This run uses the ASAP7 PDK with modified .lib files. The gates' delay, capacitance and power values were changed, so the results differ from those of the original ASAP7. The other PDK files (.lef, .gds, wire RC) are unchanged.

$ cat config.mk
export PLATFORM = asap7
export DESIGN_NAME = prog_loader_ctrl_flat
export DESIGN_NICKNAME = d
export VERILOG_FILES = /design/src/rtl/soc_now_pkg.sv /design/src/rtl/prog_loader_ctrl_if.sv /design/src/rtl/prog_uart_rx.sv /design/src/rtl/prog_loader_ctrl.sv /design/src/flat_wrapper.sv
export SDC_FILE = /design/constraint.sdc
export NUM_CORES = 1
export LEC_CHECK = 0
export BC_NLDM_LIB_FILES = /design/modified/asap7sc7p5t_AO_RVT_FF_nldm_211120.lib /design/modified/asap7sc7p5t_INVBUF_RVT_FF_nldm_220122.lib /design/modified/asap7sc7p5t_OA_RVT_FF_nldm_211120.lib /design/modified/asap7sc7p5t_SIMPLE_RVT_FF_nldm_211120.lib /design/modified/asap7sc7p5t_SEQ_RVT_FF_nldm_220123.lib
export BUFFER_PORTS_ARGS = -buffer_cell BUFx4_ASAP7_75t_R
export CORE_AREA = 1.2 1.2 15.7 21.7
export CORNER = BC
export DETAILED_ROUTE_END_ITERATION = 7
export DIE_AREA = 0 0 16.9 22.9
export GPL_ROUTABILITY_DRIVEN = 0
export PLACE_DENSITY = 0.51
export SLEW_MARGIN = 10
export SYNTH_ARGS = -nofsm -noshare
export SYNTH_HDL_FRONTEND = slang
export SYNTH_SLANG_ARGS = --single-unit
$ cat constraint.sdc
# times in ps, capacitances in fF
create_clock -name clock -period 1219 [get_ports clock]
set_input_delay 304.75 -clock clock [delete_from_list [all_inputs] [get_ports clock]]
set_output_delay 304.75 -clock clock [all_outputs]
set_load 5 [all_outputs]
$ cat src/rtl/soc_now_pkg.sv
// Shared types and constants for the boot-time program loader.
package soc_now_pkg;

  // Loader FSM: collect a word, write it, or sit finished with the core running.
  typedef enum logic [1:0] {
    ST_RECV  = 2'd0,
    ST_WRITE = 2'd1,
    ST_DONE  = 2'd2
  } loader_state_e;

  // UART receiver frame position.
  typedef enum logic [1:0] {
    RX_IDLE  = 2'd0,
    RX_START = 2'd1,
    RX_DATA  = 2'd2,
    RX_STOP  = 2'd3
  } rx_state_e;

  // Marker word that ends a program image; never stored.
  localparam logic [31:0] END_WORD_DEF = 32'h0000_0FFF;

  // 8N1 framing.
  localparam int DATA_BITS = 8;
  localparam int STOP_BITS = 1;

endpackage

$ cat src/rtl/prog_loader_ctrl_if.sv
// Instruction-memory write port: loader is master, ICCM side is slave.
interface prog_loader_ctrl_if #(
  parameter int ADDR_W = 13
);
  logic              mem_req_o;
  logic              mem_gnt_i;
  logic [ADDR_W-1:0] mem_addr_o;
  logic [31:0]       mem_wdata_o;

  modport master (output mem_req_o, output mem_addr_o, output mem_wdata_o, input mem_gnt_i);
  modport slave  (input mem_req_o, input mem_addr_o, input mem_wdata_o, output mem_gnt_i);
endinterface

$ cat src/rtl/prog_uart_rx.sv
// 8N1 UART receiver with run-time bit period. byte_valid_o is combinational
// in the cycle of a good stop-bit sample so the loader can react on that edge.
module prog_uart_rx
  import soc_now_pkg::*;
(
  input  logic        clock,
  input  logic        reset,
  input  logic        rx_i,
  input  logic [15:0] clk_per_bit_i,
  output logic        byte_valid_o,
  output logic [7:0]  byte_data_o
);

  logic        sync1_q, sync2_q, prev_q;
  rx_state_e   st_q, st_d;
  logic [15:0] cnt_q, cnt_d;
  logic [15:0] per_q, per_d;
  logic [2:0]  bit_q, bit_d;
  logic [7:0]  sh_q, sh_d;
  logic        sample;

  assign sample      = (cnt_q == 16'd0);
  assign byte_data_o = sh_q;

  // Synchroniser, edge history and frame state registers.
  always_ff @(posedge clock or posedge reset) begin
    if (reset) begin
      sync1_q <= 1'b1;
      sync2_q <= 1'b1;
      prev_q  <= 1'b1;
      st_q    <= RX_IDLE;
      cnt_q   <= '0;
      per_q   <= '0;
      bit_q   <= '0;
      sh_q    <= '0;
    end else begin
      sync1_q <= rx_i;
      sync2_q <= sync1_q;
      prev_q  <= sync2_q;
      st_q    <= st_d;
      cnt_q   <= cnt_d;
      per_q   <= per_d;
      bit_q   <= bit_d;
      sh_q    <= sh_d;
    end
  end

  // Frame sequencing: half-period to the start-bit centre, then full periods.
  always_comb begin
    st_d         = st_q;
    per_d        = per_q;
    bit_d        = bit_q;
    sh_d         = sh_q;
    byte_valid_o = 1'b0;
    cnt_d        = (st_q != RX_IDLE && !sample) ? cnt_q - 16'd1 : cnt_q;
    case (st_q)
      RX_IDLE: begin
        // Period is latched here so a mid-frame change cannot skew the samples.
        if (prev_q && !sync2_q && clk_per_bit_i >= 16'd2) begin
          per_d = clk_per_bit_i;
          cnt_d = (clk_per_bit_i >> 1) - 16'd1;
          st_d  = RX_START;
        end
      end
      RX_START: begin
        if (sample) begin
          if (sync2_q) begin
            st_d = RX_IDLE;            // line back high: glitch, not a start bit
          end else begin
            cnt_d = per_q - 16'd1;
            bit_d = '0;
            st_d  = RX_DATA;
          end
        end
      end
      RX_DATA: begin
        if (sample) begin
          sh_d  = {sync2_q, sh_q[7:1]};  // LSB arrives first
          cnt_d = per_q - 16'd1;
          if (bit_q == 3'(DATA_BITS - 1)) begin
            bit_d = '0;
            st_d  = RX_STOP;
          end else begin
            bit_d = bit_q + 3'd1;
          end
        end
      end
      default: begin
        if (sample) begin
          if (!sync2_q) begin
            st_d = RX_IDLE;            // framing error: byte dropped silently
          end else if (bit_q == 3'(STOP_BITS - 1)) begin
            byte_valid_o = 1'b1;
            st_d         = RX_IDLE;
          end else begin
            bit_d = bit_q + 3'd1;
            cnt_d = per_q - 16'd1;
          end
        end
      end
    endcase
  end

endmodule

$ cat src/rtl/prog_loader_ctrl.sv
// Boot loader: packs UART bytes little-endian into words, writes them to the
// ICCM over req/gnt and releases the core when the end marker arrives.
module prog_loader_ctrl
  import soc_now_pkg::*;
#(
  parameter int          ADDR_W   = 13,
  parameter logic [31:0] END_WORD = END_WORD_DEF
) (
  input  logic                      clock,
  input  logic                      reset,
  input  logic                      rx_i,
  input  logic [15:0]               clk_per_bit_i,
  prog_loader_ctrl_if.master        mem,
  output logic                      core_rst_o,
  output logic                      done_o,
  output logic [1:0]                err_o
);

  logic              byte_valid;
  logic [7:0]        byte_data;
  loader_state_e     state_q, state_d;
  logic [1:0]        cnt_q, cnt_d;
  logic [31:0]       word_q, word_d;
  logic [31:0]       full_word;
  logic [ADDR_W-1:0] addr_q, addr_d;
  logic [31:0]       wdata_q, wdata_d;
  logic              req_q, req_d;
  logic [1:0]        err_q, err_d;
  logic              core_rst_q, core_rst_d;
  logic              done_q, done_d;

  prog_uart_rx u_rx (
    .clock         (clock),
    .reset         (reset),
    .rx_i          (rx_i),
    .clk_per_bit_i (clk_per_bit_i),
    .byte_valid_o  (byte_valid),
    .byte_data_o   (byte_data)
  );

  // Word as it will look once the incoming byte lands in the top lane.
  assign full_word = {byte_data, word_q[23:0]};

  assign mem.mem_req_o   = req_q;
  assign mem.mem_addr_o  = addr_q;
  assign mem.mem_wdata_o = wdata_q;
  assign core_rst_o      = core_rst_q;
  assign done_o          = done_q;
  assign err_o           = err_q;

  // State and datapath registers.
  always_ff @(posedge clock or posedge reset) begin
    if (reset) begin
      state_q    <= ST_RECV;
      cnt_q      <= '0;
      word_q     <= '0;
      addr_q     <= '0;
      wdata_q    <= '0;
      req_q      <= 1'b0;
      err_q      <= '0;
      core_rst_q <= 1'b1;
      done_q     <= 1'b0;
    end else begin
      state_q    <= state_d;
      cnt_q      <= cnt_d;
      word_q     <= word_d;
      addr_q     <= addr_d;
      wdata_q    <= wdata_d;
      req_q      <= req_d;
      err_q      <= err_d;
      core_rst_q <= core_rst_d;
      done_q     <= done_d;
    end
  end

  // Next state: a 4th byte ends a word, a grant ends a write.
  always_comb begin
    state_d = state_q;
    case (state_q)
      ST_RECV:
        if (byte_valid && cnt_q == 2'd3)
          state_d = (full_word == END_WORD) ? ST_DONE : ST_WRITE;
      ST_WRITE:
        if (mem.mem_gnt_i)
          state_d = (addr_q == {ADDR_W{1'b1}}) ? ST_DONE : ST_RECV;
      default: state_d = ST_DONE;
    endcase
  end

  // Packing, memory handshake and status outputs.
  always_comb begin
    cnt_d      = cnt_q;
    word_d     = word_q;
    addr_d     = addr_q;
    wdata_d    = wdata_q;
    req_d      = req_q;
    err_d      = err_q;
    case (state_q)
      ST_RECV: begin
        if (byte_valid) begin
          word_d[8*cnt_q +: 8] = byte_data;
          cnt_d                = cnt_q + 2'd1;
          if (cnt_q == 2'd3 && full_word != END_WORD) begin
            wdata_d = full_word;
            req_d   = 1'b1;
          end
        end
      end
      ST_WRITE: begin
        // One byte of the next word may be parked while the write is pending.
        if (byte_valid) begin
          if (cnt_q == 2'd0) begin
            word_d[7:0] = byte_data;
            cnt_d       = 2'd1;
          end else begin
            err_d[0] = 1'b1;
          end
        end
        if (mem.mem_gnt_i) begin
          req_d = 1'b0;
          if (addr_q == {ADDR_W{1'b1}}) err_d[1] = 1'b1;
          else                          addr_d   = addr_q + 1'b1;
        end
      end
      default: ;
    endcase
    // Registered from the next state so release lands one cycle after entry.
    core_rst_d = (state_d != ST_DONE);
    done_d     = (state_d == ST_DONE);
  end

endmodule

$ cat src/flat_wrapper.sv
// flat-port wrapper written by rule: the top's interface ports become plain ports
module prog_loader_ctrl_flat import soc_now_pkg::*;
#(
  parameter int          ADDR_W   = 13,
  parameter logic [31:0] END_WORD = END_WORD_DEF
)
  (clock, reset, rx_i, clk_per_bit_i, core_rst_o, done_o, err_o, mem_mem_req_o, mem_mem_addr_o, mem_mem_wdata_o, mem_mem_gnt_i);
  prog_loader_ctrl_if #(.ADDR_W(ADDR_W)) mem_i ();
  input  logic clock;
  input  logic reset;
  input  logic rx_i;
  input  logic [15:0] clk_per_bit_i;
  output logic core_rst_o;
  output logic done_o;
  output logic [1:0] err_o;
  output wire logic [$bits(mem_i.mem_req_o)-1:0] mem_mem_req_o;
  output wire logic [$bits(mem_i.mem_addr_o)-1:0] mem_mem_addr_o;
  output wire logic [$bits(mem_i.mem_wdata_o)-1:0] mem_mem_wdata_o;
  input wire logic [$bits(mem_i.mem_gnt_i)-1:0] mem_mem_gnt_i;
  assign mem_mem_req_o = mem_i.mem_req_o;
  assign mem_mem_addr_o = mem_i.mem_addr_o;
  assign mem_mem_wdata_o = mem_i.mem_wdata_o;
  assign mem_i.mem_gnt_i = mem_mem_gnt_i;
  prog_loader_ctrl #(.ADDR_W(ADDR_W), .END_WORD(END_WORD)) u_core (.clock(clock), .reset(reset), .rx_i(rx_i), .clk_per_bit_i(clk_per_bit_i), .mem(mem_i), .core_rst_o(core_rst_o), .done_o(done_o), .err_o(err_o));
endmodule
$ cat asap7_excerpts/config.mk
# Excerpt of asap7/config.mk
# The design's config.mk overrides what is set with ?=.
export DONT_USE_CELLS          = *x1p*_ASAP7* *xp*_ASAP7*
export DONT_USE_CELLS          += SDF* ICG*
export IO_PLACER_H             ?= M4
export IO_PLACER_V             ?= M5
export MIN_ROUTING_LAYER       ?= M2
export MIN_CLK_ROUTING_LAYER   ?= M4
export MAX_ROUTING_LAYER       ?= M7
$ cat asap7_excerpts/tech.lef
# Excerpt of asap7/lef/asap7_tech_1x_201209.lef
LAYER M2
  TYPE ROUTING ;
  DIRECTION HORIZONTAL ;
  WIDTH 0.018 ;
  PITCH 0.045 0.036 ;
END M2
LAYER M3
  TYPE ROUTING ;
  DIRECTION VERTICAL ;
  PITCH 0.036 ;
  WIDTH 0.018 ;
END M3
LAYER M4
  TYPE ROUTING ;
  DIRECTION HORIZONTAL ;
  PITCH 0.048 ;
  WIDTH 0.024 ;
END M4
LAYER M5
  TYPE ROUTING ;
  DIRECTION VERTICAL ;
  PITCH 0.048 ;
  WIDTH 0.024 ;
END M5
LAYER M6
  TYPE ROUTING ;
  DIRECTION HORIZONTAL ;
  PITCH 0.064 ;
  WIDTH 0.032 ;
END M6
LAYER M7
  TYPE ROUTING ;
  DIRECTION VERTICAL ;
  PITCH 0.064 ;
  WIDTH 0.032 ;
  TYPE ROUTING ;
  DIRECTION VERTICAL ;
END M7
# Excerpt of asap7/lef/asap7sc7p5t_28_R_1x_220121a.lef
SITE asap7sc7p5t
  CLASS CORE ;
  SIZE 0.054 BY 0.270 ;
END asap7sc7p5t
$ cat asap7_excerpts/setRC.tcl
# Excerpt of asap7/setRC.tcl
# kohm/um and fF/um, for estimates until the routed wires are extracted.
set_layer_rc -layer M2 -resistance 4.62311E-02 -capacitance 1.84542E-01
set_layer_rc -layer M3 -resistance 3.63251E-02 -capacitance 1.53955E-01
set_layer_rc -layer M4 -resistance 2.03083E-02 -capacitance 1.89434E-01
set_layer_rc -layer M5 -resistance 1.93005E-02 -capacitance 1.71593E-01
set_layer_rc -layer M6 -resistance 1.18619E-02 -capacitance 1.76146E-01
set_layer_rc -layer M7 -resistance 1.25311E-02 -capacitance 1.47030E-01
set_wire_rc -signal -resistance 3.23151E-02 -capacitance 1.73323E-01
set_wire_rc -clock -resistance 5.13971E-02 -capacitance 1.44549E-01
$ cat asap7_excerpts/modified/cells.lib
/* modified .lib: these are not the original PDK's values */
/* Excerpt of the modified library that the flow read. It holds, for a selection of cell families,
   the type with the most total area after synthesis (run 1). Some cells of the worst setup path
   after layout (run 1) are included. Delay tables are given for some arcs of that path, cut to the
   rows and columns near its slews and loads. Further tables are examples, with their first few
   index points only. All files have the units and conditions of the first. Everything else is left
   out. */
/* /design/modified/asap7sc7p5t_AO_RVT_FF_nldm_211120.lib (modified) */
library (asap7sc7p5t_AO_RVT_FF_nldm_211120) {
  delay_model : table_lookup;
  capacitive_load_unit (1,ff);
  leakage_power_unit : "1pW";
  time_unit : "1ps";
  voltage_unit : "1V";
  nom_voltage : 0.77;
  lu_table_template (delay_template_7x7_x1) {
    variable_1 : input_net_transition;
    variable_2 : total_output_net_capacitance;
  }
  power_lut_template (power_template_7x7_x1) {
    variable_1 : input_transition_time;
    variable_2 : total_output_net_capacitance;
  }
  cell (AOI21x1_ASAP7_75t_R) {
    area : 0.11664;
    leakage_power () {
      value : 120.381;
    }
    pin (Y) {
      direction : output;
      function : "(!A1 * !B) + (!A2 * !B)";
      timing () {
        related_pin : "A1";
        timing_sense : negative_unate;
        timing_type : combinational;
        cell_rise (delay_template_7x7_x1) {
          index_1 ("5, 10");
          index_2 ("0.36, 0.72");
          values ( \
            "6.744, 7.91494", \
            "7.80644, 9.10816" \
          );
        }
      }
      internal_power () {
        related_pin : "B";
        when : "(!A1 * !A2)";
        rise_power (power_template_7x7_x1) {
          index_1 ("5, 10");
          index_2 ("0.36, 0.72");
          values ( \
            "0.363776, 0.369132", \
            "0.357654, 0.360625" \
          );
        }
      }
    }
    pin (A1) {
      direction : input;
      capacitance : 1.42576;
    }
    pin (A2) {
      direction : input;
      capacitance : 1.25324;
    }
    pin (B) {
      direction : input;
      capacitance : 1.42786;
    }
  }
}
/* /design/modified/asap7sc7p5t_INVBUF_RVT_FF_nldm_220122.lib (modified) */
library (asap7sc7p5t_INVBUF_RVT_FF_nldm_211120) {
  lu_table_template (delay_template_7x7_x1) {
    variable_1 : input_net_transition;
    variable_2 : total_output_net_capacitance;
  }
  cell (BUFx4_ASAP7_75t_R) {
    area : 0.10206;
    pin (Y) {
      direction : output;
      function : "A";
      timing () {
        related_pin : "A";
        timing_sense : positive_unate;
        timing_type : combinational;
        cell_rise (delay_template_7x7_x1) {
          index_1 ("40, 80, 160");
          index_2 ("2.88, 5.76");
          values ( \
            "45.017, 49.3711", \
            "56.336, 60.9332", \
            "70.6706, 75.7126" \
          );
        }
      }
    }
    pin (A) {
      direction : input;
      capacitance : 0.611064;
    }
  }
  cell (BUFx6f_ASAP7_75t_R) {
    area : 0.1458;
    leakage_power () {
      value : 234.837;
    }
    pin (Y) {
      direction : output;
      function : "A";
    }
    pin (A) {
      direction : input;
      capacitance : 1.39982;
    }
  }
  cell (INVx1_ASAP7_75t_R) {
    area : 0.04374;
    leakage_power () {
      value : 48.272;
    }
    pin (Y) {
      direction : output;
      function : "!A";
      timing () {
        related_pin : "A";
        timing_sense : negative_unate;
        timing_type : combinational;
        cell_rise (delay_template_7x7_x1) {
          index_1 ("20, 40, 80, 160");
          index_2 ("2.88, 5.76");
          values ( \
            "25.2367, 37.1743", \
            "33.6619, 48.0555", \
            "45.3118, 64.6892", \
            "61.3222, 87.7624" \
          );
        }
      }
    }
    pin (A) {
      direction : input;
      capacitance : 0.772599;
    }
  }
}
/* /design/modified/asap7sc7p5t_OA_RVT_FF_nldm_211120.lib (modified) */
library (asap7sc7p5t_OA_RVT_FF_nldm_211120) {
  lu_table_template (delay_template_7x7_x1) {
    variable_1 : input_net_transition;
    variable_2 : total_output_net_capacitance;
  }
  cell (OA21x2_ASAP7_75t_R) {
    area : 0.10206;
    leakage_power () {
      value : 175.222;
    }
    pin (Y) {
      direction : output;
      function : "(A1 * B) + (A2 * B)";
      timing () {
        related_pin : "A1";
        timing_sense : positive_unate;
        timing_type : combinational;
        cell_rise (delay_template_7x7_x1) {
          index_1 ("5, 10, 20");
          index_2 ("1.44, 2.88, 5.76");
          values ( \
            "23.3545, 27.1333, 33.6059", \
            "25.5368, 29.3164, 35.784", \
            "29.7208, 33.4615, 39.9159" \
          );
        }
      }
    }
    pin (A1) {
      direction : input;
      capacitance : 0.643091;
    }
    pin (A2) {
      direction : input;
      capacitance : 0.67443;
    }
    pin (B) {
      direction : input;
      capacitance : 0.661774;
    }
  }
}
/* /design/modified/asap7sc7p5t_SIMPLE_RVT_FF_nldm_211120.lib (modified) */
library (asap7sc7p5t_SIMPLE_RVT_FF_nldm_250407) {
  lu_table_template (delay_template_7x7) {
    variable_1 : input_net_transition;
    variable_2 : total_output_net_capacitance;
  }
  power_lut_template (power_template_7x7) {
    variable_1 : input_transition_time;
    variable_2 : total_output_net_capacitance;
  }
  cell (AND2x2_ASAP7_75t_R) {
    area : 0.08748;
    cell_leakage_power : 92.3034;
    leakage_power () {
      value : 92.3034;
    }
    pin (Y) {
      direction : output;
      function : "(A * B)";
      timing () {
        related_pin : "A";
        timing_sense : positive_unate;
        timing_type : combinational;
        cell_rise (delay_template_7x7) {
          index_1 ("5, 10, 20");
          index_2 ("1.44, 2.88");
          values ( \
            "21.6965, 25.4116", \
            "23.1447, 26.8562", \
            "25.7292, 29.4604" \
          );
        }
      }
    }
    pin (A) {
      direction : input;
      capacitance : 0.599459;
    }
    pin (B) {
      direction : input;
      capacitance : 0.611632;
    }
  }
  cell (NAND2x1_ASAP7_75t_R) {
    area : 0.08748;
    cell_leakage_power : 105.153;
    leakage_power () {
      value : 105.153;
    }
    pin (Y) {
      direction : output;
      function : "(!A) + (!B)";
      timing () {
        related_pin : "A";
        timing_sense : negative_unate;
        timing_type : combinational;
        cell_rise (delay_template_7x7) {
          index_1 ("5, 10");
          index_2 ("0.72, 1.44");
          values ( \
            "8.60798, 10.8305", \
            "10.4273, 12.6631" \
          );
        }
      }
    }
    pin (A) {
      direction : input;
      capacitance : 0.884764;
    }
    pin (B) {
      direction : input;
      capacitance : 0.886051;
    }
  }
  cell (NOR2x1_ASAP7_75t_R) {
    area : 0.08748;
    cell_leakage_power : 60.0935;
    leakage_power () {
      value : 60.0935;
    }
    pin (Y) {
      direction : output;
      function : "(!A * !B)";
      timing () {
        related_pin : "A";
        timing_sense : negative_unate;
        timing_type : combinational;
        cell_rise (delay_template_7x7) {
          index_1 ("5, 10, 20");
          index_2 ("0.72, 1.44, 2.88");
          values ( \
            "8.30596, 10.6185, 15.1415", \
            "9.79789, 12.1842, 16.7298", \
            "11.72, 14.5651, 19.616" \
          );
        }
      }
    }
    pin (A) {
      direction : input;
      capacitance : 0.958707;
    }
    pin (B) {
      direction : input;
      capacitance : 0.971687;
    }
  }
  cell (OR3x1_ASAP7_75t_R) {
    area : 0.08748;
    cell_leakage_power : 51.6928;
    leakage_power () {
      value : 51.6928;
    }
    pin (Y) {
      direction : output;
      function : "(A) + (B) + (C)";
      timing () {
        related_pin : "A";
        timing_sense : positive_unate;
        timing_type : combinational;
        cell_rise (delay_template_7x7) {
          index_1 ("5, 10, 20");
          index_2 ("0.72, 1.44");
          values ( \
            "11.8828, 14.3587", \
            "13.5567, 16.0357", \
            "15.8432, 18.3579" \
          );
        }
      }
    }
    pin (A) {
      direction : input;
      capacitance : 0.804045;
    }
    pin (B) {
      direction : input;
      capacitance : 0.75422;
    }
    pin (C) {
      direction : input;
      capacitance : 0.79491;
    }
  }
  cell (TIEHIx1_ASAP7_75t_R) {
    area : 0.04374;
    cell_leakage_power : 0.717822;
    leakage_power () {
      value : 0.717822;
    }
    pin (H) {
      direction : output;
      function : "1";
    }
  }
  cell (XNOR2x2_ASAP7_75t_R) {
    area : 0.16038;
    cell_leakage_power : 233.091;
    leakage_power () {
      value : 233.091;
    }
    pin (Y) {
      direction : output;
      function : "(A * B) + (!A * !B)";
      timing () {
        related_pin : "A";
        timing_sense : non_unate;
        timing_type : combinational;
        cell_rise (delay_template_7x7) {
          index_1 ("5, 10, 20");
          index_2 ("1.44, 2.88, 5.76");
          values ( \
            "38.5677, 42.785, 50.3567", \
            "40.7167, 44.9441, 52.5082", \
            "44.478, 48.7, 56.2836" \
          );
        }
      }
      internal_power () {
        related_pin : "B";
        rise_power (power_template_7x7) {
          index_1 ("5, 10");
          index_2 ("1.44, 2.88, 5.76");
          values ( \
            "1.26845, 1.28847, 1.30545", \
            "1.25633, 1.27515, 1.29318" \
          );
        }
      }
    }
    pin (A) {
      direction : input;
      capacitance : 1.21211;
    }
    pin (B) {
      direction : input;
      capacitance : 1.13606;
    }
  }
}
/* /design/modified/asap7sc7p5t_SEQ_RVT_FF_nldm_220123.lib (modified) */
library (asap7sc7p5t_SEQ_RVT_FF_nldm_220123) {
  lu_table_template (delay_template_7x7) {
    variable_1 : input_net_transition;
    variable_2 : total_output_net_capacitance;
  }
  power_lut_template (passive_power_template_7x1) {
    variable_1 : input_transition_time;
  }
  cell (DFFASRHQNx1_ASAP7_75t_R) {
    area : 0.37908;
    leakage_power () {
      value : 133.47;
    }
    pin (QN) {
      direction : output;
      function : "IQN";
      timing () {
        related_pin : "CLK";
        timing_sense : non_unate;
        timing_type : rising_edge;
        cell_fall (delay_template_7x7) {
          index_1 ("10, 20, 40");
          index_2 ("2.88, 5.76, 11.52");
          values ( \
            "54.0898, 64.8759, 82.2753", \
            "57.231, 68.0176, 85.414", \
            "61.8651, 72.6604, 90.0675" \
          );
        }
      }
    }
    pin (CLK) {
      direction : input;
      capacitance : 0.412585;
      internal_power () {
        when : "(!D * !RESETN * !SETN * !QN)";
        rise_power (passive_power_template_7x1) {
          index_1 ("5, 10");
          values ( \
            "0.344535, 0.33955" \
          );
        }
      }
    }
    pin (D) {
      direction : input;
      capacitance : 0.511212;
    }
    pin (RESETN) {
      direction : input;
      capacitance : 0.658385;
    }
    pin (SETN) {
      direction : input;
      capacitance : 0.954857;
    }
    ff (IQN,IQNN) {
      clear : "!SETN";
      clocked_on : "CLK";
      next_state : "!D";
      preset : "!RESETN";
    }
  }
}
The following results are with the modified .lib, not the original.
# Yosys cells after proc, flatten, opt, wreduce, memory -nomap -nowiden
# Cells that the tools add are included.
# Widths: inputs -> output; s select.
dict set report op_classes {
  reduce_logical 28
  eq_ne 22
  bitwise_logic 3
  addsub 7
  mux 48
  magnitude_cmp 1
  shift 2
}
# operator count
set ops {}
lappend ops {{$mux 16} 8}
lappend ops {{$pmux 16 s3} 1}
lappend ops {{$neg 5->34} 1}
lappend ops {{$shift 8x34->32 const A} 1}
lappend ops {{$shiftx 8x34->32} 1}
lappend ops {{$bwmux 32} 1}
lappend ops {{$eq 32x12->1 const B} 1}
lappend ops {{$ne 32x12->1 const B} 1}
lappend ops {{$sub 16x1->16 const B} 2}
lappend ops {{$mux 2} 15}
lappend ops {{$mux 8} 3}
lappend ops {{$mux 3} 7}
lappend ops {{$ge 16x2->1 const B} 1}
lappend ops {{$logic_not 16->1} 1}
lappend ops {{$pmux 8 s2} 1}
lappend ops {{$sub 15x1->16 const B} 1}
lappend ops {{$ne 2x2->1 const B} 7}
lappend ops {{$add 13x1->13 const B} 1}
lappend ops {{$eq 13x13->1 const B} 1}
lappend ops {{$reduce_and 3->1} 4}
lappend ops {{$pmux 3 s3} 1}
lappend ops {{$ne 2x1->1 const B} 4}
lappend ops {{$pmux 2 s2} 2}
lappend ops {{$reduce_and 4->1} 2}
lappend ops {{21 further kinds} 43}
dict set report totals {
  output_inout_bits 50
  word_cells 130
  reg_bits 134
  in_bits 20
}

# Logic depth before layout (Yosys ltp)
# Gate-level depths: netlist (run 1).
dict set report logic_depth {
  ltp_word 9
  ltp_mapped 9
  ltp_nobuf 6
}

# Cells and area by module
# A second synthesis (run 1) with hierarchy kept.
dict set report unflattened {
  cells_unflattened 668
  hier_area_um2 102.687
}
# module cells_each instances area_each_um2
set modules_own_cells {}
lappend modules_own_cells {prog_loader_ctrl 355 1 57.197}
lappend modules_own_cells {prog_uart_rx 313 1 45.490}

# Worst setup path after synthesis (run 1)
# No wires, ideal clock.
dict set report synth_timing {
  path_kind {input to register}
  from {in clk_per_bit_i[5]}
  to {reg u_core.u_rx.per_q[6]}
  t_arrival_ps 560.4
  path_slack_ps 641.9
  required_ps 1202.3
  stages 7
  setup_time_ps 16.7
  path_cell_list {OR5x1 OR3x1 OA211x2 NAND2x1 BUFx6f BUFx3 OA21x2}
}
dict set report synth_via {
  elab_chain_cells 3
}
# element line
set synth_rtl {}
lappend synth_rtl {{from (decl)} flat_wrapper.sv:12} ;# input logic [15:0] clk_per_bit_i;
lappend synth_rtl {{$ge 16x2->1} prog_uart_rx.sv:59} ;# if (prev_q && !sync2_q && clk_per_bit_i >= 16'd2) begin
lappend synth_rtl {{$logic_and 1x1->1} prog_uart_rx.sv:59}
lappend synth_rtl {{$reduce_and 2->1 (no line)} -}
lappend synth_rtl {{to (signal assigned)} prog_uart_rx.sv:42} ;# per_q <= per_d;
lappend synth_rtl {{to (decl)} prog_uart_rx.sv:17} ;# logic [15:0] per_q, per_d;
# Every way passes these cells.
# A chain may end at the register's enable or synchronous reset.

# Final worst setup path (run 1)
dict set report layout_timing {
  from {reg u_core.done_q (netlist: u_core.done_o)}
  to {out done_o}
}
# element line
set layout_rtl {}
lappend layout_rtl {{from (decl)} prog_loader_ctrl.sv:30} ;# logic done_q, done_d;
lappend layout_rtl {{from (signal assigned)} prog_loader_ctrl.sv:72} ;# done_q <= done_d;
lappend layout_rtl {{to (decl)} flat_wrapper.sv:14} ;# output logic done_o;
# No word-level cell between the ends.

# The excerpt's cells in the synthesized netlist (run 1)
# cell count total_area_um2
set synth_cell_usage {}
lappend synth_cell_usage {DFFASRHQNx1 125 47.385}
lappend synth_cell_usage {AOI21x1 68 7.932}
lappend synth_cell_usage {XNOR2x2 40 6.415}
lappend synth_cell_usage {AND2x2 61 5.336}
lappend synth_cell_usage {NAND2x1 53 4.636}
lappend synth_cell_usage {OA21x2 45 4.593}
lappend synth_cell_usage {INVx1 73 3.193}
lappend synth_cell_usage {OR3x1 17 1.487}
lappend synth_cell_usage {BUFx6f 9 1.312}
lappend synth_cell_usage {NOR2x1 7 0.612}
lappend synth_cell_usage {BUFx4 1 0.102}
lappend synth_cell_usage {TIEHIx1 1 0.044}
lappend synth_cell_usage {{types not in the excerpt (28)} 163 18.473}
lappend synth_cell_usage {{all cells} 663 101.521}

# Worst setup path after layout (run 1), arc by arc
# Extracted parasitics: loads include the wires, and delays are computed at the effective capacitance, not at the whole load.
dict set report layout_path_start {
  path_kind {register to output}
  launch_clk_at_ps 108.6
}
# cell arc edge_in_out wire_delay_in_ps input_transition_ps output_load_fF cell_delay_ps t_out_ps
set layout_arcs {}
lappend layout_arcs {DFFASRHQNx1 {CLK -> QN} {rise -> fall} 0.0 19.1 6.02 68.1 176.7}
lappend layout_arcs {INVx1 {A -> Y} {fall -> rise} 0.7 48.3 3.22 37.8 215.2}
lappend layout_arcs {BUFx4 {A -> Y} {rise -> rise} 0.6 48.0 5.58 51.0 266.7}
dict set report layout_capture {
  t_arrival_ps 267.8
  required_ps 914.2
  path_slack_ps 646.5
}

The following results are with the modified .lib, not the original.
==> impl_metrics.yaml, run 1 <==
die:
  start_util: 0.3477
  die_area_um2: 387.0
  dieHeight_um: 22.90
  io_pins: 70
  die_w_um: 16.90
  fp.coreArea_um2: 292.0
  row_count: 75
synthesis:
  ys.flop_type: "DFFASRHQNx1"
  synth_most_common_cell: "DFFASRHQNx1"
  synth_top_area_frac: 0.4668
  synth_cell_type_count: 40
  syn_inst: 663
  synthTopCellsByArea: "DFFASRHQNx1 47%, AOI21x1 7.8%, XNOR2x2 6.3%"
  syn_area_per_cell_um2: 0.1531
  synth_largest_area_cell: "DFFASRHQNx1"
  seq_area_frac_synth: 0.4668
  synthArstFlopShare: 1.000
  synth_common_cells: "125 x DFFASRHQNx1, 73 x INVx1, 68 x AOI21x1"
  synth-seq-cells: 125
  ys_warn_count: 1
  netlist_area_um2: 101.5
power_and_ir_drop:
  pwr_density_cell_mw_per_mm2: 4653
  leakage_uw: 0.06952
  irDropWorstVdd_mv: 1.250
worst_setup_path:
  r2r-start: "u_core.u_rx.cnt_q[6]$_DFF_PP0_"
  crit_path_start: "u_core.done_o$_DFF_PP0_"
  cpPeakStageDelay_ps: 68
  cp-end-kind: "output pin"
  critPathKind: "flip-flop to output pin"
  critPathLaunchType: "flip-flop"
  reg2reg_to: "u_core.mem.mem_wdata_o[15]$_DFFE_PP0P_"
  critPathArrivalTime_ps: 268
  crit_required_ps: 914
  r2r_cells: 6
  crit_path_top_delay_cell: "DFFASRHQNx1"
  crit_fanout: 7
  crit_end: "done_o"
  path_cells: "INVx1 -> BUFx4"
  r2r_slack_ps: 790
routing:
  drt_iter0_markers: 114
  dr_wl_m4_um: 107
  wl_per_cell_um: 2.062
  avgViaCountPerCell: 6.446
  final_antenna_net_count: 0
  drt-total-wl_um: 2074
  m3_length_um: 1170
  drtPass1Iterations: 3
  remaining_drc_errors: 0
  vias: 6485
  wl_m2_um: 744
clock_network:
  hold_buffers: 0
  clk_latency_ps: 109
  clockBufferDepth: 2
  cts_resized: 0
  htreeDepth: 4
  cts.reportedPaths.clkPinSlew_ps: 19
  cts_setup_buffers: 0
  cts_root_buf: "BUFx4"
  clock-sinks: 125
  cts_tree: "built"
  cts_buffers: 17
final_layout:
  syn2layout_area_growth_pct: 17.89
  fillers: 1482
  fin_nets: 863
  drive_gt1_frac: 0.3364
  diodes: 0
  utilization: 0.4099
  finalNonFillerCells: 1006
timing:
  clock_skew_ps: 5.912
  slew_violations: 0
  setup_viol: 0
  period_needed_ps: 572.5
  hold_slack_ps: 34.38
  setup_ws_ps: 646.5
  timing.final.crit_share: 0.4697
  worst_pin_slew_ps: 242.4
  setup_tns_ps: 0
  rsz0062_at_grt: "no"
  slew_headroom: 0.2425
  hold_violations: 0
  fmax_mhz: 1747
placement:
  dp_slack_ps: 569.8
  placedCellCount: 974
  portBuffers: 69
  dp_hpwl_um: 1560
grt:
  grt_pass1_wl_um: 3354
  grt_overflow: 0
  grt_max_degree: 80
  grtUsageTotal: 0.06797
  first_global_vias: 6412
outcome:
  status: "complete, no violations"
hold_path:
  hold_class: "flip-flop to flip-flop"
  holdPathStages: 1
flow_run:
  max_cap_violations: 0
==> area by class of cell <==
cell class | count | area, µm² | area share
well taps | 150 | 4.374 | 0.03655
flip-flops and latches | 125 | 47.39 | 0.3959
repair buffers | 71 | 7.217 | 0.06030
clock buffers | 20 | 4.126 | 0.03447
inverters | 73 | 3.222 | 0.02692
clock inverters | 12 | 0.9185 | 0.007675
tie cells | 125 | 5.468 | 0.04568
multi-input cells | 430 | 46.98 | 0.3925
==> worst min path at each step <==
stage                             startpoint                             to  slack (ps)
6_report       u_core.u_rx.sync1_q$_DFF_PP1_  u_core.u_rx.sync2_q$_DFF_PP1_          34
5_1_grt        u_core.u_rx.sync1_q$_DFF_PP1_  u_core.u_rx.sync2_q$_DFF_PP1_          39
4_1_cts        u_core.u_rx.sync1_q$_DFF_PP1_  u_core.u_rx.sync2_q$_DFF_PP1_          35
3_5_place_dp   u_core.u_rx.sync1_q$_DFF_PP1_  u_core.u_rx.sync2_q$_DFF_PP1_          39
3_3_place_gp   u_core.u_rx.sync1_q$_DFF_PP1_  u_core.u_rx.sync2_q$_DFF_PP1_          39
2_1_floorplan  u_core.u_rx.sync1_q$_DFF_PP1_  u_core.u_rx.sync2_q$_DFF_PP1_          38
==> cell usage in the layout (no fill, tap or decap), types with 13 or more instances in the layout <==
master	n
OR3x1	17
DFFASRHQNx1	125
INVx1	72
TIEHIx1	125
AOI21x1	68
AND2x2	61
OR2x2	16
BUFx4	70
BUFx10	16
AND3x1	25
AND4x1	13
XNOR2x2	40
OA21x2	45
NAND2x1	53
==> state kept, by name, summed over array words and instances (netlist names) <==
name / count
u_core.mem.mem_wdata_o: 32
u_core.word_q: 24
u_core.u_rx.cnt_q: 16
u_core.u_rx.per_q: 16
u_core.mem.mem_addr_o: 13
u_core.u_rx.byte_data_o: 8
u_core.u_rx.bit_q: 3
u_core.cnt_q: 2
u_core.err_o: 2
u_core.u_rx.st_q: 2
u_core.core_rst_o: 1
u_core.done_o: 1
u_core.mem.mem_req_o: 1
u_core.state_q: 1
u_core.u_rx.prev_q: 1
u_core.u_rx.sync1_q: 1
u_core.u_rx.sync2_q: 1
==> per-stage QoR <==
step                      power, µW  instance area [µm²]
after floorplan               360.5                106.9
after global routing          575.9                119.7
after CTS                     560.4                119.7
final                         556.9                119.7
after detailed placement      369.7                114.6
after global placement        368.4                114.6
==> routing by layer <==
metal  up-vias  share of wire  GRT usage
M1        2467              -          -
M2        3725           0.36     0.1325
M3         244           0.56     0.1555
M4          49          0.052    0.01728
M5           0          0.025    0.02235
M6           0              0          0
M7           -              0          0
==> power breakdown <==
group	internal (µW)	total, µW	leakage [µW]	switching (µW)
Clock	125	190	0.00449	65.4
Combinational	99.3	177	0.0556	77.7
Sequential	146	190	0.00938	43.6
==> worst max-delay path: cells and delay by family, from the launching register on <==
family,cells,cell delay (ps)
flip-flops,1,68
buffers and inverters,2,89
==> cells by family (layout without fill, tap and decap cells) <==
logic type / Yosys count / in the layout / synth area share
flip-flops: 125 / 125 / 0.4668
AO/OA/AOI/OAI: 156 / 156 / 0.1748
XOR/XNOR: 44 / 44 / 0.06951
AND/OR/NAND/NOR: 230 / 230 / 0.2184
buffers and inverters: 107 / 176 / 0.07008
other: 1 / 125 / 0.0004308
Note: power is estimated with default switching activity, not from simulation.
==> inputs of run 2 (changes only) <==
--- a/config.mk
+++ b/config.mk
@@ -5,14 +5,15 @@
 export SDC_FILE = /design/constraint.sdc
 export NUM_CORES = 1
 export LEC_CHECK = 0
+export ABC_AREA = 1
 export BC_NLDM_LIB_FILES = /design/modified/asap7sc7p5t_AO_RVT_FF_nldm_211120.lib /design/modified/asap7sc7p5t_INVBUF_RVT_FF_nldm_220122.lib /design/modified/asap7sc7p5t_OA_RVT_FF_nldm_211120.lib /design/modified/asap7sc7p5t_SIMPLE_RVT_FF_nldm_211120.lib /design/modified/asap7sc7p5t_SEQ_RVT_FF_nldm_220123.lib
 export BUFFER_PORTS_ARGS = -buffer_cell BUFx4_ASAP7_75t_R
-export CORE_AREA = 1.2 1.2 15.7 21.7
+export CORE_AREA = 1.2 1.2 16.7 23
 export CORNER = BC
 export DETAILED_ROUTE_END_ITERATION = 7
-export DIE_AREA = 0 0 16.9 22.9
+export DIE_AREA = 0 0 17.9 24.2
 export GPL_ROUTABILITY_DRIVEN = 0
-export PLACE_DENSITY = 0.51
+export PLACE_DENSITY = 0.53
 export SLEW_MARGIN = 10
 export SYNTH_ARGS = -nofsm -noshare
 export SYNTH_HDL_FRONTEND = slang
==> constraint.sdc (replaced) <==
# times in ps, capacitances in fF
create_clock -name clock -period 490 [get_ports clock]
set_input_delay 122.5 -clock clock [delete_from_list [all_inputs] [get_ports clock]]
set_output_delay 122.5 -clock clock [all_outputs]
set_load 5 [all_outputs]
The following results are with the modified .lib, not the original.
==> run 2 against run 1 <==
Sequential cell count is the same; synthesized area increased by 14%; global-route usage decreased by 0.37 points; largest power group is now clock; design area up 15%; sequential share of layout area down 5.2 points; cell count increased by 25%; critical path depth grew 8; critical path type is now flip-flop to flip-flop; clock skew up 7.0 ps; highest routed layer unchanged; non-clock buffer count up 4; combinational power grew to 2.8 times the previous value.
==> impl_metrics.yaml, run 2 <==
outcome:
  status: "complete, no violations"
routing:
  vias: 7241
  avgViaCountPerCell: 5.774
  drtPass1Iterations: 3
  final_antenna_net_count: 0
  remaining_drc_errors: 0
  drt_iter0_markers: 98
  drt-total-wl_um: 2167
  wl_per_cell_um: 1.728
worst_setup_path:
  r2r-start: "u_core.u_rx.cnt_q[0]$_DFF_PP0_"
  r2r_cells: 10
  critPathLaunchType: "flip-flop"
  cp-end-kind: "flip-flop"
  critPathArrivalTime_ps: 491
  reg2reg_to: "u_core.mem.mem_wdata_o[20]$_DFFE_PP0P_"
  crit_fanout: 22
  r2r_slack_ps: 93
  critPathKind: "flip-flop to flip-flop"
  crit_required_ps: 584
final_layout:
  diodes: 0
  fin_nets: 1101
  drive_gt1_frac: 0.1782
  largest_register_ffs: 32
  final_common_cell: "NAND2x1"
  fillers: 1798
  final_cell_mix: "263 x NAND2x1, 136 x INVx1, 125 x DFFASRHQNx1, 125 x TIEHIx1, 86 x NOR2x1"
  ff_latch_area_um2: 47.39
  multiInputGateArea_um2: 59.85
  syn2layout_area_growth_pct: 19.45
power_and_ir_drop:
  clkPwrFrac: 0.405
  leakage_uw: 0.08536
  pwr_density_cell_mw_per_mm2: 11010
  p_int_uw: 972.2
  p_seq_frac: 0.263
  p_total_uw: 1516
  irDropWorstVdd_mv: 4.713
  power_switching_uw: 543.5
  switching_share: 0.3586
  pwr-share-comb: 0.332
synthesis:
  netlist_area_um2: 115.3
  synthArstFlopShare: 1.000
  synth-seq-cells: 125
  synth_cell_type_count: 33
  syn_inst: 878
  synth_largest_area_cell: "DFFASRHQNx1"
  syn_area_per_cell_um2: 0.1313
  synth_common_cells: "263 x NAND2x1, 135 x INVx1, 125 x DFFASRHQNx1"
  synth_top_area_frac: 0.4110
  synthTopCellsByArea: "DFFASRHQNx1 41%, NAND2x1 20%, NOR2x1 6.5%"
  ys_warn_count: 1
  seq_area_frac_synth: 0.4110
  ys.flop_type: "DFFASRHQNx1"
  synth_most_common_cell: "NAND2x1"
timing:
  setup_tns_ps: 0
  slew_headroom: 0.4539
  slew_violations: 0
  clock_skew_ps: 12.88
  fmax_mhz: 2519
  hold_violations: 0
  hold_slack_ps: 26.28
  period_needed_ps: 397.0
  setup_viol: 0
  worst_pin_slew_ps: 174.7
  timing.final.crit_share: 0.8103
  setup_ws_ps: 92.97
  rsz0062_at_grt: "no"
clock_network:
  clockBufferDepth: 2
  cts.reportedPaths.clkPinSlew_ps: 16
  htreeDepth: 4
  clk_latency_ps: 107
  cts_root_buf: "BUFx8"
  cts_buffers: 17
  clock-sinks: 125
  hold_buffers: 0
  cts_resized: 0
  cts_tree: "built"
  cts_setup_buffers: 0
grt:
  grt_overflow: 0
  grt_max_degree: 50
  grtUsageTotal: 0.06428
  first_global_vias: 6988
  grt_pass1_wl_um: 3563
die:
  io_pins: 70
  die_w_um: 17.90
  start_util: 0.3456
  row_count: 80
  die_area_um2: 433.2
  fp.coreArea_um2: 333.6
  dieHeight_um: 24.20
hold_path:
  hold_class: "input port to flip-flop"
  holdPathStages: 1
  worstHoldStart: "rx_i"
  hold_end: "u_core.u_rx.sync1_q$_DFF_PP1_"
placement:
  dp_slack_ps: 82.94
  portBuffers: 69
  dp_hpwl_um: 1674
flow_run:
  max_cap_violations: 0
run 2: cell count changes after synthesis, sizes merged, moves of 19 or more:
cell,delta
XNOR2,-36
OA21,-43
BUF,-19
AO21,+38
OR2,+22
AND3,-21
AND2,-57
NOR2,+85
AOI21,-47
NAND2,+219
OAI21,+21
INV,+65
run 2: per-stage QoR:
stage                     std cells  area [µm²]    util
final                          1254       137.7  0.4128
after global placement         1222       131.2  0.3934
after detailed placement       1222       131.2  0.3934
after floorplan                1002       120.7       -
after global routing           1254       137.7  0.4128
after CTS                      1254       137.7  0.4128
run 2: layout make-up:
type / instances / area share
well taps: 160 / 0.03388
clock buffers: 23 / 0.04299
flip-flops and latches: 125 / 0.3441
clock inverters: 9 / 0.004023
multi-input cells: 599 / 0.4346
inverters: 138 / 0.04447
repair buffers: 75 / 0.05622
tie cells: 125 / 0.03970
run 2: how the worst max path moves through the flow:
stage | from | cells past startpoint | slack, ps | end
detailed placement | clk_per_bit_i[1] | 10 | 83 | u_core.u_rx.cnt_q[1]$_DFF_PP0_
finish | u_core.u_rx.cnt_q[0]$_DFF_PP0_ | 10 | 93 | u_core.mem.mem_wdata_o[20]$_DFFE_PP0P_
global route | u_core.u_rx.cnt_q[0]$_DFF_PP0_ | 10 | 77 | u_core.mem.mem_wdata_o[18]$_DFFE_PP0P_
global placement | clk_per_bit_i[1] | 10 | 85 | u_core.u_rx.cnt_q[1]$_DFF_PP0_
CTS | u_core.u_rx.cnt_q[0]$_DFF_PP0_ | 10 | 95 | u_core.mem.mem_wdata_o[23]$_DFFE_PP0P_
floorplan | clk_per_bit_i[1] | 9 | 144 | u_core.u_rx.cnt_q[8]$_DFF_PP0_
run 2: power groups by stage:
stage          logic [µW]  registers, µW  clock network, µW
2_1_floorplan         453            400                  0
3_3_place_gp          504            406                  0
3_5_place_dp          506            407                  0
4_1_cts               508            399                622
5_1_grt               532            402                640
6_report              504            398                613
run 2: logic make-up (layout without fill, tap and decap cells):
group	after synthesis	after routing	synth area share
DFF	125	125	0.4110
AOI/OAI and AO/OA	113	113	0.1047
and+or+nand+nor	466	466	0.3866
xor gates and xnor gates	20	20	0.02782
buffers and inverters	153	245	0.06943
other	1	125	0.0003794
run 2: worst max-delay path, stage by stage, from the launching register on:
cell,delay (ps)
DFFASRHQNx1,64
NAND2x2,22
NOR2x2,26
NAND2x2,28
NOR2x2,42
NAND3x2,41
NOR2x2,15
NAND2x2,33
BUFx3,61
OR2x2,31
NAND2x1,6
run 2: per-layer routing:
metal,global-route usage,wire (µm)
M7,0,0
M6,0,0
M5,0.01906,61
M4,0.01984,87
M3,0.1406,1187
M2,0.1323,831
